File: src/rtl/multi_cycle_controller.sv
// Moore control FSM for a multi-cycle MIPS datapath with a shared, handshaked memory.
// Decodes Op, drives every datapath select/enable, counts retired instructions, halts on HALT/illegal.
module multi_cycle_controller #(
  parameter int CNT_W  = 32,
  parameter bit MEM_HS = 1'b1
) (
  input  logic             Clock,
  input  logic             Reset,
  input  logic [5:0]       Op,
  input  logic             Zero,
  input  logic             MemReady,
  output logic             PCWrite,
  output logic             PCWriteCond,
  output logic             PCEn,
  output logic             IorD,
  output logic             MemRead,
  output logic             MemWrite,
  output logic             IRWrite,
  output logic             MemtoReg,
  output logic             RegDst,
  output logic             RegWrite,
  output logic             ALUSrcA,
  output logic [1:0]       ALUSrcB,
  output logic [1:0]       ALUOp,
  output logic [1:0]       PCSource,
  output logic [3:0]       State,
  output logic [CNT_W-1:0] InstCount,
  output logic             Halted,
  output logic             Illegal
);

  typedef enum logic [3:0] {
    FETCH  = 4'd0,  DECODE = 4'd1,  MEMADR = 4'd2,  MEMRD  = 4'd3,
    MEMWB  = 4'd4,  MEMWR  = 4'd5,  EXEC   = 4'd6,  RWB    = 4'd7,
    BRANCH = 4'd8,  JUMP   = 4'd9,  ADDIEX = 4'd10, ADDIWB = 4'd11,
    HALT   = 4'd12
  } state_t;

  state_t           state, state_n;
  logic             illegal, illegal_n;
  logic [CNT_W-1:0] inst_cnt;
  logic             mr;
  logic             retire;

  assign mr = MEM_HS ? MemReady : 1'b1;

  always_comb begin
    state_n   = state;
    illegal_n = illegal;
    case (state)
      FETCH:  if (mr) state_n = DECODE;
      DECODE: begin
        case (Op)
          6'b000000: state_n = EXEC;
          6'b100011,
          6'b101011: state_n = MEMADR;
          6'b000100: state_n = BRANCH;
          6'b000010: state_n = JUMP;
          6'b001000: state_n = ADDIEX;
          6'b111111: state_n = HALT;
          default: begin
            state_n   = HALT;
            illegal_n = 1'b1;
          end
        endcase
      end
      MEMADR: state_n = (Op == 6'b101011) ? MEMWR : MEMRD;
      MEMRD:  if (mr) state_n = MEMWB;
      MEMWR:  if (mr) state_n = FETCH;
      EXEC:   state_n = RWB;
      ADDIEX: state_n = ADDIWB;
      MEMWB, RWB, BRANCH, JUMP, ADDIWB: state_n = FETCH;
      HALT:   state_n = HALT;
      default: begin
        state_n   = HALT;
        illegal_n = 1'b1;
      end
    endcase
  end

  // An instruction retires on any entry into FETCH from another state.
  assign retire = (state != FETCH) && (state_n == FETCH);

  always_ff @(posedge Clock or negedge Reset) begin
    if (!Reset) begin
      state    <= FETCH;
      illegal  <= 1'b0;
      inst_cnt <= '0;
    end else begin
      state   <= state_n;
      illegal <= illegal_n;
      if (retire) inst_cnt <= inst_cnt + {{(CNT_W-1){1'b0}}, 1'b1};
    end
  end

  // Decoded straight from state and gated by Reset, so FETCH strobes are valid the
  // first cycle after release and every enable drops the instant Reset falls.
  always_comb begin
    PCWrite     = 1'b0;
    PCWriteCond = 1'b0;
    IorD        = 1'b0;
    MemRead     = 1'b0;
    MemWrite    = 1'b0;
    IRWrite     = 1'b0;
    MemtoReg    = 1'b0;
    RegDst      = 1'b0;
    RegWrite    = 1'b0;
    ALUSrcA     = 1'b0;
    ALUSrcB     = 2'b00;
    ALUOp       = 2'b00;
    PCSource    = 2'b00;
    Halted      = 1'b0;
    if (Reset) begin
      case (state)
        FETCH: begin
          MemRead = 1'b1;
          ALUSrcB = 2'b01;
          IRWrite = mr;
          PCWrite = mr;
        end
        DECODE: ALUSrcB = 2'b11;
        MEMADR: begin
          ALUSrcA = 1'b1;
          ALUSrcB = 2'b10;
        end
        MEMRD: begin
          MemRead = 1'b1;
          IorD    = 1'b1;
        end
        MEMWB: begin
          RegWrite = 1'b1;
          MemtoReg = 1'b1;
        end
        MEMWR: begin
          MemWrite = 1'b1;
          IorD     = 1'b1;
        end
        EXEC: begin
          ALUSrcA = 1'b1;
          ALUOp   = 2'b10;
        end
        RWB: begin
          RegWrite = 1'b1;
          RegDst   = 1'b1;
        end
        BRANCH: begin
          ALUSrcA     = 1'b1;
          ALUOp       = 2'b01;
          PCSource    = 2'b01;
          PCWriteCond = 1'b1;
        end
        JUMP: begin
          PCSource = 2'b10;
          PCWrite  = 1'b1;
        end
        ADDIEX: begin
          ALUSrcA = 1'b1;
          ALUSrcB = 2'b10;
        end
        ADDIWB: RegWrite = 1'b1;
        HALT:   Halted = 1'b1;
        default: ;
      endcase
    end
  end

  assign PCEn      = PCWrite | (PCWriteCond & Zero);
  assign State     = state;
  assign InstCount = inst_cnt;
  assign Illegal   = illegal;

endmodule

File: config.mk
export PLATFORM = asap7
export DESIGN_NAME = multi_cycle_controller
export DESIGN_NICKNAME = d
export VERILOG_FILES = /design/src/rtl/multi_cycle_controller.sv
export SDC_FILE = /design/constraint.sdc
export NUM_CORES = 1
export LEC_CHECK = 0
export BUFFER_PORTS_ARGS = -buffer_cell BUFx4_ASAP7_75t_R
export CAP_MARGIN = 0
export CORE_MARGIN = 1
export CORE_UTILIZATION = 50
export CORNER = TC
export CTS_BUF_LIST = BUFx8_ASAP7_75t_R
export CTS_CLUSTER_SIZE = 25
export DETAILED_ROUTE_END_ITERATION = 10
export GPL_TIMING_DRIVEN = 0
export HOLD_SLACK_MARGIN = 3.0
export PLACE_DENSITY = 0.84
export SLEW_MARGIN = 20
export SYNTH_ARGS = -nofsm -noshare
export SYNTH_HDL_FRONTEND = slang
export SYNTH_SLANG_ARGS = --single-unit
File: constraint.sdc
# times in ps, capacitances in fF
create_clock -name Clock -period 417 [get_ports Clock]
set_clock_uncertainty 20 [all_clocks]
set_input_delay 20.85 -clock Clock [delete_from_list [all_inputs] [get_ports Clock]]
set_output_delay 20.85 -clock Clock [all_outputs]
set_load 5 [all_outputs]
==> results.md, run 1 <==
Outcome:
- The flow ran to the end, but the final reports show violations.
- The checks that failed: negative setup slack.

Global route:
- The overall routing resource usage is 8.12%.
- The total overflow reported by the global router is 0.
- The first global-routing pass estimated 1160 um of wire.
- The pin count of the biggest net entering global routing is 38.
- The number of global-route vias before repair was 2535.

Placed design:
- The count of input and output buffers is 61.
- The HPWL after detailed placement is 513 um.
- The final RePlAce weighted congestion is 0.540.
- The total placed cells including tap cells is 411.

Drt:
- The first routing iteration left 49 violations.
- Using the TritonRoute via totals, the vias-per-cell ratio works out to 6.55.
- In the final routing, the length of wire on M2 measures 243 um.
- Summed over all nets, wire length on M4 after detailed routing comes to 83 um.
- The number of DRC violations after detailed routing is 0.
- The final layout contains routed wiring with a total length of 711 um.
- The count of vias placed by the detailed router is 2834.
- Dividing the detail-routed wire length by the instance count gives 1.64 um.
- Once detail routing completed, the nets flagged for antenna violations numbered 0.
- For this run, the detailed router's first-pass iteration total came to 2.
- Summed over all nets, wire length on M3 after detailed routing comes to 352 um.

Cells and area:
- The post-route core utilization is 69.5%.
- Once layout is complete, the cells apart from fillers number 433.
- The share of cells above drive strength 1 is 41.0%.
- The repair_antennas step left the layout with diodes totalling 0.
- From synthesis to final layout, the design area changed by 34.8%.
- Fill cells in the final layout number 373.
- The final-stage net count is 382.

Power and ir drop:
- The internal portion of the total power is 271 uW.
- In this run the power density over the cells is 10800 nW/um^2.
- The proportion of total power due to net switching is 45.8%.
- The power share of the combinational group is 60.8%.
- For this design the static power due to leakage is 0.0430 uW.
- The sequential fraction of design power is 22.0%.
- The clock share of power is 17.2%.
- For this design the total switching power over the nets is 229 uW.
- Across the VDD grid, the largest voltage drop is 4.40 mV.

Run:
- Max-cap violations in this run came to 0.

Synth:
- The dominant cell by count in the synthesized netlist is INVx1.
- Sequential elements use 40.7% of the synthesized area.
- After synthesis the netlist holds a flip-flop and latch count of 37.
- The top cell type's share of synthesized area is 40.7%.
- Synthesis instantiated 27 different standard cells from the library.
- Sorting the synthesized cells by how often they occur yields INVx1 (41), DFFASRHQNx1 (37), XNOR2x2 (25), OR4x1 (23), OR3x1 (16).
- The prevailing post-synth register cell is DFFASRHQNx1.
- Counting flops with an async set or reset pin after synthesis yields a share of 100%.
- The number of standard cells after synthesis is 254.
- After synthesis, the mean cell area works out to 0.136 sq um.
- DFFASRHQNx1 takes more of the synthesized area than any other cell.
- By area the synthesized netlist is led by DFFASRHQNx1 (41%), XNOR2x2 (12%), OR4x1 (6.8%), INVx1 (5.2%), OR3x1 (4.1%).
- The total standard cell area after synthesis is 34.5 sq um.
- The Yosys warning count is 1.

Clocking:
- The clock passes through at most 2 buffers.
- Counting every sink on the clock net gives 37.
- The total CTS buffers is 5.
- TritonCTS built the clock tree.
- The later pin in the worst-skew pair is clocked with a latency of 48 ps.
- The number of H-tree levels is 2.
- Clock tree synthesis selected as its root buffer the cell BUFx8.
- Clock-pin slew was measured on the worst setup and hold paths at 17 ps.

Floorplanning:
- The initialized floorplan defines 30 standard-cell rows.
- The initial utilization of the core area, before any placement, comes to 51.5%.
- The floorplan step defined a core boundary enclosing 66.9 sq um.
- During I/O placement, the number of pins put on the boundary was 65.
- Measured along the x axis, the die boundary spans 10.3 um.
- The chip height is 10.3 um.
- The die area is 106 sq um.

Timing:
- The worst path in the final design needs a cycle of 436 ps, including I/O delays and setup.
- Across all setup checks in the final design, the least slack found is -19.1 ps.
- The actual slew at the worst max-slew pin is 171 ps.
- The remaining max-slew budget at the tightest pin is 46.5%.
- The number of pins exceeding their max-slew limit in the final report is 0.
- Across all hold checks on the routed design, the worst slack comes to 13.8 ps.
- The maximum clock rate is 2.29 GHz.
- The total setup violations reported at the end of the flow is 7.
- Setup repair after global routing could not meet its margin everywhere.
- The setup TNS is -103 ps.
- The number of failing hold endpoints at the final stage was 0.
- The share of the cycle needed by the critical path after routing is 105%.

Setup path:
- The worst register-to-register path begins at InstCount[4]$_DFFE_PN0P_.
- On the worst path, the slowest cell contributes a delay of 63 ps.
- The kind of end point of the critical path is a register.
- The critical path starts at InstCount[4]$_DFFE_PN0P_.
- At the worst endpoint, the arrival time is 447 ps.
- Among all stages on the critical path, the largest delay is contributed by DFFASRHQNx1.
- At the worst endpoint, the required time is 428 ps.
- The classification of the worst setup path is reg2reg.
- Traced cell by cell, the critical path runs through OR5x1 > OR4x1 > OR4x2 > OR4x2 > OR5x1 > OR4x1 > XNOR2x2.
- Along the worst path, the maximum fanout reaches 6.
- Counting cells, the worst reg-to-reg path comes to 7.
- The endpoint of the worst setup timing path is InstCount[23]$_DFFE_PN0P_.
- The worst register-to-register path ends at InstCount[23]$_DFFE_PN0P_.
- The reg-to-reg setup timing slack is -19 ps.
- The startpoint class of the critical path is a register.

Hold path:
- The worst hold-check path type is in2reg.
-- layout make-up --
class / count / area [sq um] / share of cell area [%]
tap: 60 / 1.75 / 3.76
timing repair buffer: 75 / 7.48 / 16.1
tie: 37 / 1.62 / 3.48
buffer: 14 / 1.02 / 2.20
sequential: 37 / 14.0 / 30.2
clock buffer: 5 / 0.875 / 1.88
inverter: 41 / 1.82 / 3.92
multi-input combinational: 161 / 17.6 / 37.9
clock inverter: 3 / 0.262 / 0.564
-- state kept, by name, indices dropped and copies added (netlist names) --
register	cells
InstCount	32
State	4
Illegal	1
-- worst max-delay path, delay by kind of cell (launching register included) --
kind | cells | cell delay, ps
flip-flops | 1 | 63
AND/OR/NAND/NOR | 6 | 305
XOR/XNOR | 1 | 30
-- cells by family (layout without fill, tap and decap cells) --
| family | count (synthesis) | count (layout) | synth area share [%] |
|---|---|---|---|
| AO/OA/AOI/OAI | 33 | 33 | 10.4 |
| XOR/XNOR | 28 | 28 | 13.1 |
| adder cells (fa/ha/maj) | 1 | 1 | 0.380 |
| buffers and inverters | 55 | 138 | 8.16 |
| flip-flops | 37 | 37 | 40.7 |
| other | 1 | 37 | 0.127 |
| AND/OR/NAND/NOR | 99 | 99 | 27.2 |
-- placed cells by master (no fill, tap or decap), types with 2 or more instances in the layout --
| cell | Yosys | routed |
|---|---|---|
| NOR2x1 | 12 | 12 |
| AND4x1 | 6 | 6 |
| OR4x2 | 0 | 2 |
| OR2x2 | 4 | 4 |
| INVx2 | 0 | 3 |
| OR4x1 | 23 | 21 |
| XNOR2x2 | 25 | 25 |
| DFFASRHQNx1 | 37 | 37 |
| INVx1 | 41 | 39 |
| AND2x2 | 14 | 14 |
| BUFx3 | 0 | 11 |
| AO21x1 | 14 | 14 |
| NAND2x1 | 2 | 2 |
| BUFx8 | 0 | 5 |
| BUFx2 | 14 | 16 |
| TIEHIx1 | 1 | 37 |
| BUFx4 | 0 | 61 |
| OAI21x1 | 7 | 7 |
| OA21x2 | 3 | 3 |
| OR5x1 | 8 | 8 |
| AO221x1 | 2 | 2 |
| OR3x1 | 16 | 16 |
| AND3x1 | 13 | 13 |
| XNOR2x1 | 2 | 2 |
| OA211x2 | 3 | 3 |
-- power groups by stage --
stage	clock network [uW]	logic, uW	registers (uW)
floorplan	0	221	114
global placement	0	289	116
detailed placement	0	291	116
CTS	85.9	303	110
global route	89.6	315	111
finish	85.9	305	110
-- metrics by stage --
stage                     area (sq um)  setup slack [ps]  total power (uW)
after floorplan                   36.1             -62.2               336
after global placement            44.0             -88.2               405
after detailed placement          44.0             -89.8               407
after CTS                         46.1             -18.3               499
after global routing              46.5             -22.4               516
final                             46.5             -19.1               501
-- routing by layer --
| metal | global-route usage (%) | part of all wire, % | vias to the layer above |
|---|---|---|---|
| M7 | 0 | 0 | - |
| M6 | 0 | 0 | 0 |
| M5 | 3.23 | 4.5 | 0 |
| M4 | 2.92 | 12 | 36 |
| M3 | 15.7 | 50 | 206 |
| M2 | 18.0 | 34 | 1533 |
| M1 | - | - | 1059 |
-- what timing repair did --
action / CTS / global route
hold buffers: 2 / 0
gates resized for setup: 3 / 3
hold endpoints to repair: 37 / 0
endpoints found under the setup margin: 13 / 8
setup buffers: 8 / 4
pin swaps: 9 / 6
-- worst min-delay path by stage --
stage / startpoint / endpoint / slack (ps) / depth (start not counted)
finish: MemReady / State[0]$_DFF_PN0_ / 14 / 4
global route: MemReady / State[0]$_DFF_PN0_ / 14 / 4
CTS: MemReady / State[0]$_DFF_PN0_ / 13 / 4
detailed placement: Reset / InstCount[9]$_DFFE_PN0P_ / 24 / 1
global placement: Reset / InstCount[9]$_DFFE_PN0P_ / 25 / 1
floorplan: Reset / Illegal$_DFFE_PN0P_ / -20 / 0
Note: power is estimated with default switching activity, not from simulation.
==> inputs of run 2 (changes only) <==
CORE_UTILIZATION = 40   (was 50)
PLACE_DENSITY = 0.71   (was 0.84)
==> run 2 against run 1 <==
  * The flow still finishes with violations (negative setup slack)
  * First-iteration DRC count grew 63%
  * Maximum frequency grew 0.37%
  * Register-to-register slack gained 2 ps
  * Die area is 20% higher
  * Final cell count is 1.6% higher
  * Sequential share of layout area about the same
  * Critical path depth is the same
  * Non-clock buffer count fell by 1
  * Power down 0.72%
  * Worst hold slack better by 1.4 ps
  * Critical path type unchanged
  * Largest power group unchanged
==> results.md, run 2 (synthesis gave the netlist of run 1 again) <==
Global route:
- The pin count of the biggest net entering global routing is 38 (unchanged).
- The overall routing resource usage was 7.14% (-0.98 points).
- The wire length of the first global-routing pass is 1180 um (+1.6%).
- The total overflow reported by the global router is 0 (unchanged).
- The number of global-route vias before repair is 2597 (+2.4%).

Power and ir drop:
- The net switching component of the power is 224 uW (-2.5%).
- The total leakage power is 0.0423 uW (-1.6%).
- The power per standard cell area was 10700 nW/um^2 (-0.66%).
- The proportion of total power due to net switching is 45.0% (-0.80 points).
- The power share of the combinational group is 62.4% (+1.6 points).
- The clock share of power is 15.5% (-1.7 points).
- The maximum ir drop on the vdd rail was 3.47 mV (-21%).
- The sequential fraction of design power is 22.1% (about the same).
- The power consumption is 497 uW (-0.72%).
- The cell internal power dissipation is 273 uW (+0.75%).

Timing:
- Setup repair after global routing could not meet its margin everywhere.
- The time the worst path needs with I/O delays and setup is 435 ps (-1.59 ps).
- The maximum clock rate is 2.30 GHz (+0.37%).
- The setup TNS was -86.5 ps (+16.2 ps).
- The number of pins exceeding their max-slew limit in the final report is 0 (unchanged).
- The share of the cycle needed by the critical path after routing was 104% (-0.38 points).
- The total setup violations reported at the end of the flow is 6 (-1).
- The worst setup margin was -17.5 ps (+1.59 ps).
- The number of failing hold endpoints at the final stage came to 0 (unchanged).
- The actual slew at the worst max-slew pin came to 165 ps (-6.25 ps).
- The remaining max-slew budget at the tightest pin was 48.5% (+2.0 points).

Drt:
- The detailed router's first-iteration violation count is 80 (+63%).
- The number of iterations in the first detailed-routing pass is 3 (+1).
- The detailed-route vias per instance is 6.26 (-4.4%).
- The aggregate routed wire length came to 723 um (+1.7%).
- The routed wirelength normalized by instance count was 1.64 um (about the same).
- The count of vias placed by the detailed router came to 2754 (-2.8%).
- The number of DRC violations after detailed routing is 0 (unchanged).
- The remaining number of nets flagged by the antenna check after routing is 0 (unchanged).
- The M4 wirelength from detailed routing is 81 um (-2.4%).
- The sum of M3 wire segment lengths after detailed routing was 336 um (-4.5%).
- The sum of routed wire segments on M2 is 285 um (+17%).

Placed design:
- The area after detailed placement came to 44.3 sq um (+0.53%).
- The sum of net half-perimeters after detailed placement is 531 um (+3.6%).
- The total placed cells including tap cells is 419 (+1.9%).
- The count of input and output buffers is 61 (unchanged).
- The final RePlAce weighted congestion is 0.564 (+4.4%).

Floorplanning:
- The overall die width is 11.3 um (+9.5%).
- The area of the core came to 84.8 sq um (+27%).
- The chip height came to 11.3 um (+9.5%).
- The floorplan row count was 34 (+13%).
- The die area is 127 sq um (+20%).
- The starting utilization of the core area is 40.7% (-11 points).
- The number of placed I/O pins is 65 (unchanged).

Clocking:
- The maximum clock insertion buffer count is 2 (unchanged).
- The library cell used as clock root buffer is BUFx8.
- The TritonCTS clock tree is done.
- The number of H-tree levels is 2 (unchanged).
- The clock transition time at the flip-flop clock pins of the worst setup and hold paths is 15 ps (-2 ps).
- The source-to-sink clock delay at the later pin of the worst-skew pair is 47 ps (about the same).
- The total CTS buffers is 5 (unchanged).
- The sink count of the clock tree is 37 (unchanged).

Setup path:
- The buffer and inverter count on the worst path was 0 (unchanged).
- The critical path data arrival time is 445 ps (-2 ps).
- The required time at the endpoint of the critical path came to 427 ps (about the same).
- Grouping stages by cell kind, the critical path spends the most delay in simple AND/OR/NAND/NOR gates.
- The worst setup path is captured at a register.
- The top fanout value on the critical path was 6 (unchanged).
- The classification of the worst setup path is reg2reg.
- The startpoint class of the critical path is a register.
- The maximum single-stage delay on the critical path is 62 ps (about the same).
- Traced cell by cell, the critical path runs through OR5x1 > OR4x1 > OR4x2 > OR4x2 > OR5x1 > OR4x1 > XNOR2x2.
- The master of the slowest instance on the critical path is DFFASRHQNx1.

Cells and area:
- The number of non-filler instances in the completed layout is 440 (+1.6%).
- The post-route core utilization came to 54.8% (-15 points).
- The share of cells above drive strength 1 is 39.8% (-1.2 points).
- The final-stage net count is 381 (-0.26%).
- Leaving out fill and tap cells, the most frequent cells in the layout are BUFx4 (61), INVx1 (43), DFFASRHQNx1 (37), TIEHIx1 (37), XNOR2x2 (25).
- The post-synthesis to final-layout area growth was 34.7% (about the same).
- The most frequent standard cell in the layout excluding fill and tap cells is BUFx4.
- The flip-flop count of the largest register after layout is 32 (unchanged).
- The final design area excluding fillers is 46.5 sq um (about the same).
- The number of fill cells is 472 (+27%).
- The number of antenna diodes is 0 (unchanged).

Outcome:
- The run finished, with violations left.
- The checks that failed: negative setup slack.

Hold path:
- The min-delay analysis places its worst path in the category in2reg.

Run:
- The max-capacitance violation count is 0 (unchanged).
## run 2: changes by cell type in the layout (fill, tap and decap cells not counted), sizes merged
cell | before | now
BUF | 94 | 93
## run 2: final timing paths
kind                       slack, ps                        end  cells after the start                 startpoint
min                               15         State[0]$_DFF_PN0_                      4                   MemReady
max                              -18  InstCount[23]$_DFFE_PN0P_                      7   InstCount[0]$_DFFE_PN0P_
min reg2reg                       46  InstCount[31]$_DFFE_PN0P_                      2  InstCount[31]$_DFFE_PN0P_
max in group asynchronous        312  InstCount[27]$_DFFE_PN0P_                      3                      Reset
max reg2reg                      -18  InstCount[23]$_DFFE_PN0P_                      7   InstCount[0]$_DFFE_PN0P_
min in group asynchronous         31   InstCount[8]$_DFFE_PN0P_                      3                      Reset
## run 2: power by group through the flow
stage / registers, uW / clock network [uW] / logic, uW
2_1_floorplan: 114 / 0 / 221
3_3_place_gp: 116 / 0 / 291
3_5_place_dp: 116 / 0 / 293
4_1_cts: 110 / 77.9 / 306
5_1_grt: 111 / 81.4 / 323
6_report: 110 / 77.1 / 310
## run 2: worst min-delay path, stage by stage
cell	delay [ps]
BUFx2	22
OAI21x1	10
AO221x1	24
AO21x1	20
## run 2: per-layer routing
metal / up-vias / share of wire, % / GRT usage [%]
M1: 1058 / - / -
M2: 1493 / 39 / 16.3
M3: 171 / 46 / 13.9
M4: 32 / 11 / 3.00
M5: 0 / 2.9 / 1.71
M6: 0 / 0 / 0
M7: - / 0 / 0
## run 2: timing repair
item | 4_1_cts | 5_1_grt
hold buffers | 2 | 0
setup buffers | 8 | 3
hold endpoints to repair | 37 | 0
setup endpoints to repair | 21 | 18
pin swaps | 8 | 9
gates resized for setup | 3 | 2
## run 2: area by class of cell
| type | instances | area (sq um) | area share (%) |
|---|---|---|---|
| clock inverters | 3 | 0.131 | 0.282 |
| flip-flops and latches | 37 | 14.0 | 30.2 |
| tie cells | 37 | 1.62 | 3.48 |
| well taps | 68 | 1.98 | 4.27 |
| plain buffers | 14 | 1.05 | 2.26 |
| clock buffers | 5 | 0.875 | 1.88 |
| inverters | 41 | 1.81 | 3.89 |
| multi-input cells | 161 | 17.6 | 38.0 |
| repair buffers | 74 | 7.33 | 15.8 |
## run 2: metrics by stage
| stage | setup slack (ps) | hold slack, ps |
|---|---|---|
| 6_report | -17.5 | 15.2 |
| 4_1_cts | -30.0 | 14.2 |
| 2_1_floorplan | -62.2 | -20.3 |
| 3_5_place_dp | -92.4 | 24.6 |
| 5_1_grt | -24.2 | 17.0 |
| 3_3_place_gp | -89.4 | 24.9 |
==> inputs of run 3 (changes only) <==
CORE_UTILIZATION = 51   (was 40)
GPL_TIMING_DRIVEN = default   (was 0)
PLACE_DENSITY = 0.85   (was 0.71)
SKIP_LAST_GASP = 1   (was default)
==> run 3 against run 2 <==
  * The run now ends clean
  * Clock-buffer cell count grew 1
  * Power increased by 2.2%
  * Routed wire length fell by 2.2%
  * Combinational power about the same
  * Sequential share of layout area grew 0.095 points
  * Global-route usage increased by 1.4 points
==> results.md, run 3 (synthesis gave the netlist of run 1 again) <==
Outcome:
- The flow ran to the end, and the final reports show no timing, DRC or antenna violations.

Drt:
- The detailed router's first-iteration violation count is 35 (-56%).
- The count of vias placed by the detailed router is 2778 (+0.87%).
- The detailed-route vias per instance is 6.49 (+3.7%).
- The number of DRC violations after detailed routing is 0 (unchanged).
- The aggregate routed wire length was 707 um (-2.2%).
- The routed wirelength normalized by instance count is 1.65 um (+0.53%).
- The number of iterations in the first detailed-routing pass is 4 (+1).
- The remaining number of nets flagged by the antenna check after routing is 0 (unchanged).

Placed design:
- The count of input and output buffers was 64 (+4.9%).
- The final RePlAce weighted congestion is 0.548 (-2.9%).
- The sum of net half-perimeters after detailed placement is 536 um (+1.0%).

Timing:
- The number of pins exceeding their max-slew limit in the final report is 0 (unchanged).
- The setup TNS is 0 ps (+86.5 ps).
- The total setup violations reported at the end of the flow is 0 (-6).
- The number of failing hold endpoints at the final stage is 0 (unchanged).
- The remaining max-slew budget at the tightest pin was 48.1% (-0.38 points).
- The maximum clock rate is 2.40 GHz (+4.4%).
- The actual slew at the worst max-slew pin is 166 ps (+1.21 ps).
- The share of the cycle needed by the critical path after routing was 99.8% (-4.4 points).
- The final worst hold slack was 15.7 ps (+0.446 ps).
- Setup repair after global routing could not meet its margin everywhere.
- The time the worst path needs with I/O delays and setup came to 416 ps (-18.4 ps).

Power and ir drop:
- The power consumption came to 508 uW (+2.2%).
- The power per standard cell area is 11000 nW/um^2 (+2.5%).
- The total leakage power was 0.0425 uW (+0.34%).
- The maximum ir drop on the vdd rail is 5.55 mV (+60%).

Cells and area:
- The most frequent standard cell in the layout excluding fill and tap cells is BUFx4.
- The number of fill cells is 368 (-22%).
- The post-synthesis to final-layout area growth is 34.3%.
- The flip-flop count of the largest register after layout is 32 (unchanged).
- The final-stage net count is 377 (-1.0%).
- The total area of multi-input combinational cells was 17.6 sq um (-0.17%).
- The number of antenna diodes is 0 (unchanged).
- The share of cells above drive strength 1 is 39.1% (-0.65 points).
- The library cells used most frequently in the layout, excluding fill and tap cells, are BUFx4 (64), INVx1 (41), DFFASRHQNx1 (37), TIEHIx1 (37), XNOR2x2 (25).
- The area taken by flip-flops and latches came to 14.0 sq um (unchanged).

Setup path:
- The startpoint identified for the worst register-to-register timing path is InstCount[4]$_DFFE_PN0P_.
- The first element of the critical path is InstCount[4]$_DFFE_PN0P_.
- The critical path data arrival time came to 427 ps (-18 ps).
- The kind of end point of the critical path is a register.
- The classification of the worst setup path is reg2reg.
- The top fanout value on the critical path is 6 (unchanged).
- The startpoint class of the critical path is a register.
- The required time at the endpoint of the critical path was 428 ps (about the same).

Floorplanning:
- The chip height came to 10.2 um (-9.4%).
- The number of placed I/O pins came to 65 (unchanged).
- The die area is 105 sq um (-18%).
- The floorplan row count was 30 (-12%).
- The overall die width is 10.2 um (-9.4%).
- The starting utilization of the core area came to 52.2% (+12 points).
- The area of the core was 66.0 sq um (-22%).

Clocking:
- The total CTS buffers is 5 (unchanged).
- The library cell used as clock root buffer is BUFx8.
- The number of H-tree levels came to 2 (unchanged).
- The post-cts resize count came to 0 (-3).
- The TritonCTS clock tree is done.
- The clock transition time at the flip-flop clock pins of the worst setup and hold paths came to 16 ps (about the same).
- The source-to-sink clock delay at the later pin of the worst-skew pair is 48 ps (about the same).
- The sink count of the clock tree is 37 (unchanged).
- The maximum clock insertion buffer count is 2 (unchanged).

Global route:
- The number of global-route vias before repair is 2494 (-4.0%).
- The wire length of the first global-routing pass is 1150 um (-2.5%).
- The pin count of the biggest net entering global routing is 38 (unchanged).
- The overall routing resource usage is 8.51% (+1.4 points).
- The total overflow reported by the global router was 0 (unchanged).

Hold path:
- The startpoint identified for the worst hold timing path is MemReady.
- In this run the worst hold path is classified as in2reg.

Run:
- The max-capacitance violation count is 0 (unchanged).
==> run 3: changes by cell type in the layout (fill, tap and decap cells not counted), sizes merged <==
cell  before  now
BUF       93   90
INV       44   43
==> run 3: final timing paths <==
path                                             endpoint  slack, ps  cells after the start
worst max-delay path            InstCount[29]$_DFFE_PN0P_        0.9                      7
worst min register to register  InstCount[31]$_DFFE_PN0P_         47                      2
worst min-delay path                   State[0]$_DFF_PN0_         16                      4
worst max register to register  InstCount[29]$_DFFE_PN0P_        0.9                      7
max in group asynchronous             Illegal$_DFFE_PN0P_        310                      3
min in group asynchronous        InstCount[9]$_DFFE_PN0P_         26                      3
==> run 3: cell type report <==
class | instances | share of cell area, %
tap | 60 | 3.78
clock buffer | 6 | 2.27
sequential | 37 | 30.3
timing repair buffer | 84 | 17.9
inverter | 41 | 3.87
tie | 37 | 3.49
multi-input combinational | 161 | 38.0
clock inverter | 2 | 0.346
==> run 3: power breakdown <==
part           total [uW]  switching (uW)  leakage (uW)  internal [uW]
Clock                88.7            37.8       0.00161           50.9
Sequential            112            12.4       0.00605           99.9
Combinational         307             173        0.0348            134
Total                 508             223        0.0425            284
==> run 3: what timing repair did <==
action	in CTS	in global routing
hold endpoints to repair	37	0
pin swaps	1	0
setup buffers	0	0
endpoints found under the setup margin	1	4
hold buffers	2	0
==> run 3: layer usage <==
metal,GRT usage (%),vias up,wire length (um),share of wire (%)
M7,0,-,0,0
M6,0,0,0,0
M5,2.29,0,23,3.3
M4,3.57,33,91,13
M3,16.9,188,358,51
M2,18.8,1507,233,33
M1,-,1050,-,-
==> run 3: per-stage QoR <==
step	cells	instance area (sq um)	worst slack, ps	utilization, %
floorplan	290	36.1	-62.2	-
global placement	418	45.0	5.51	68.1
detailed placement	418	45.0	-2.39	68.1
CTS	428	46.3	2.25	70.1
global route	428	46.3	-4.01	70.1
finish	428	46.3	0.882	70.1
==> run 3: critical path: stages (launching register included) <==
cell and delay [ps]:
DFFASRHQNx1 60, OR5x1 54, OR4x1 44, OR4x1 44, OR4x1 43, OR5x1 57
OR4x1 46, XNOR2x2 31
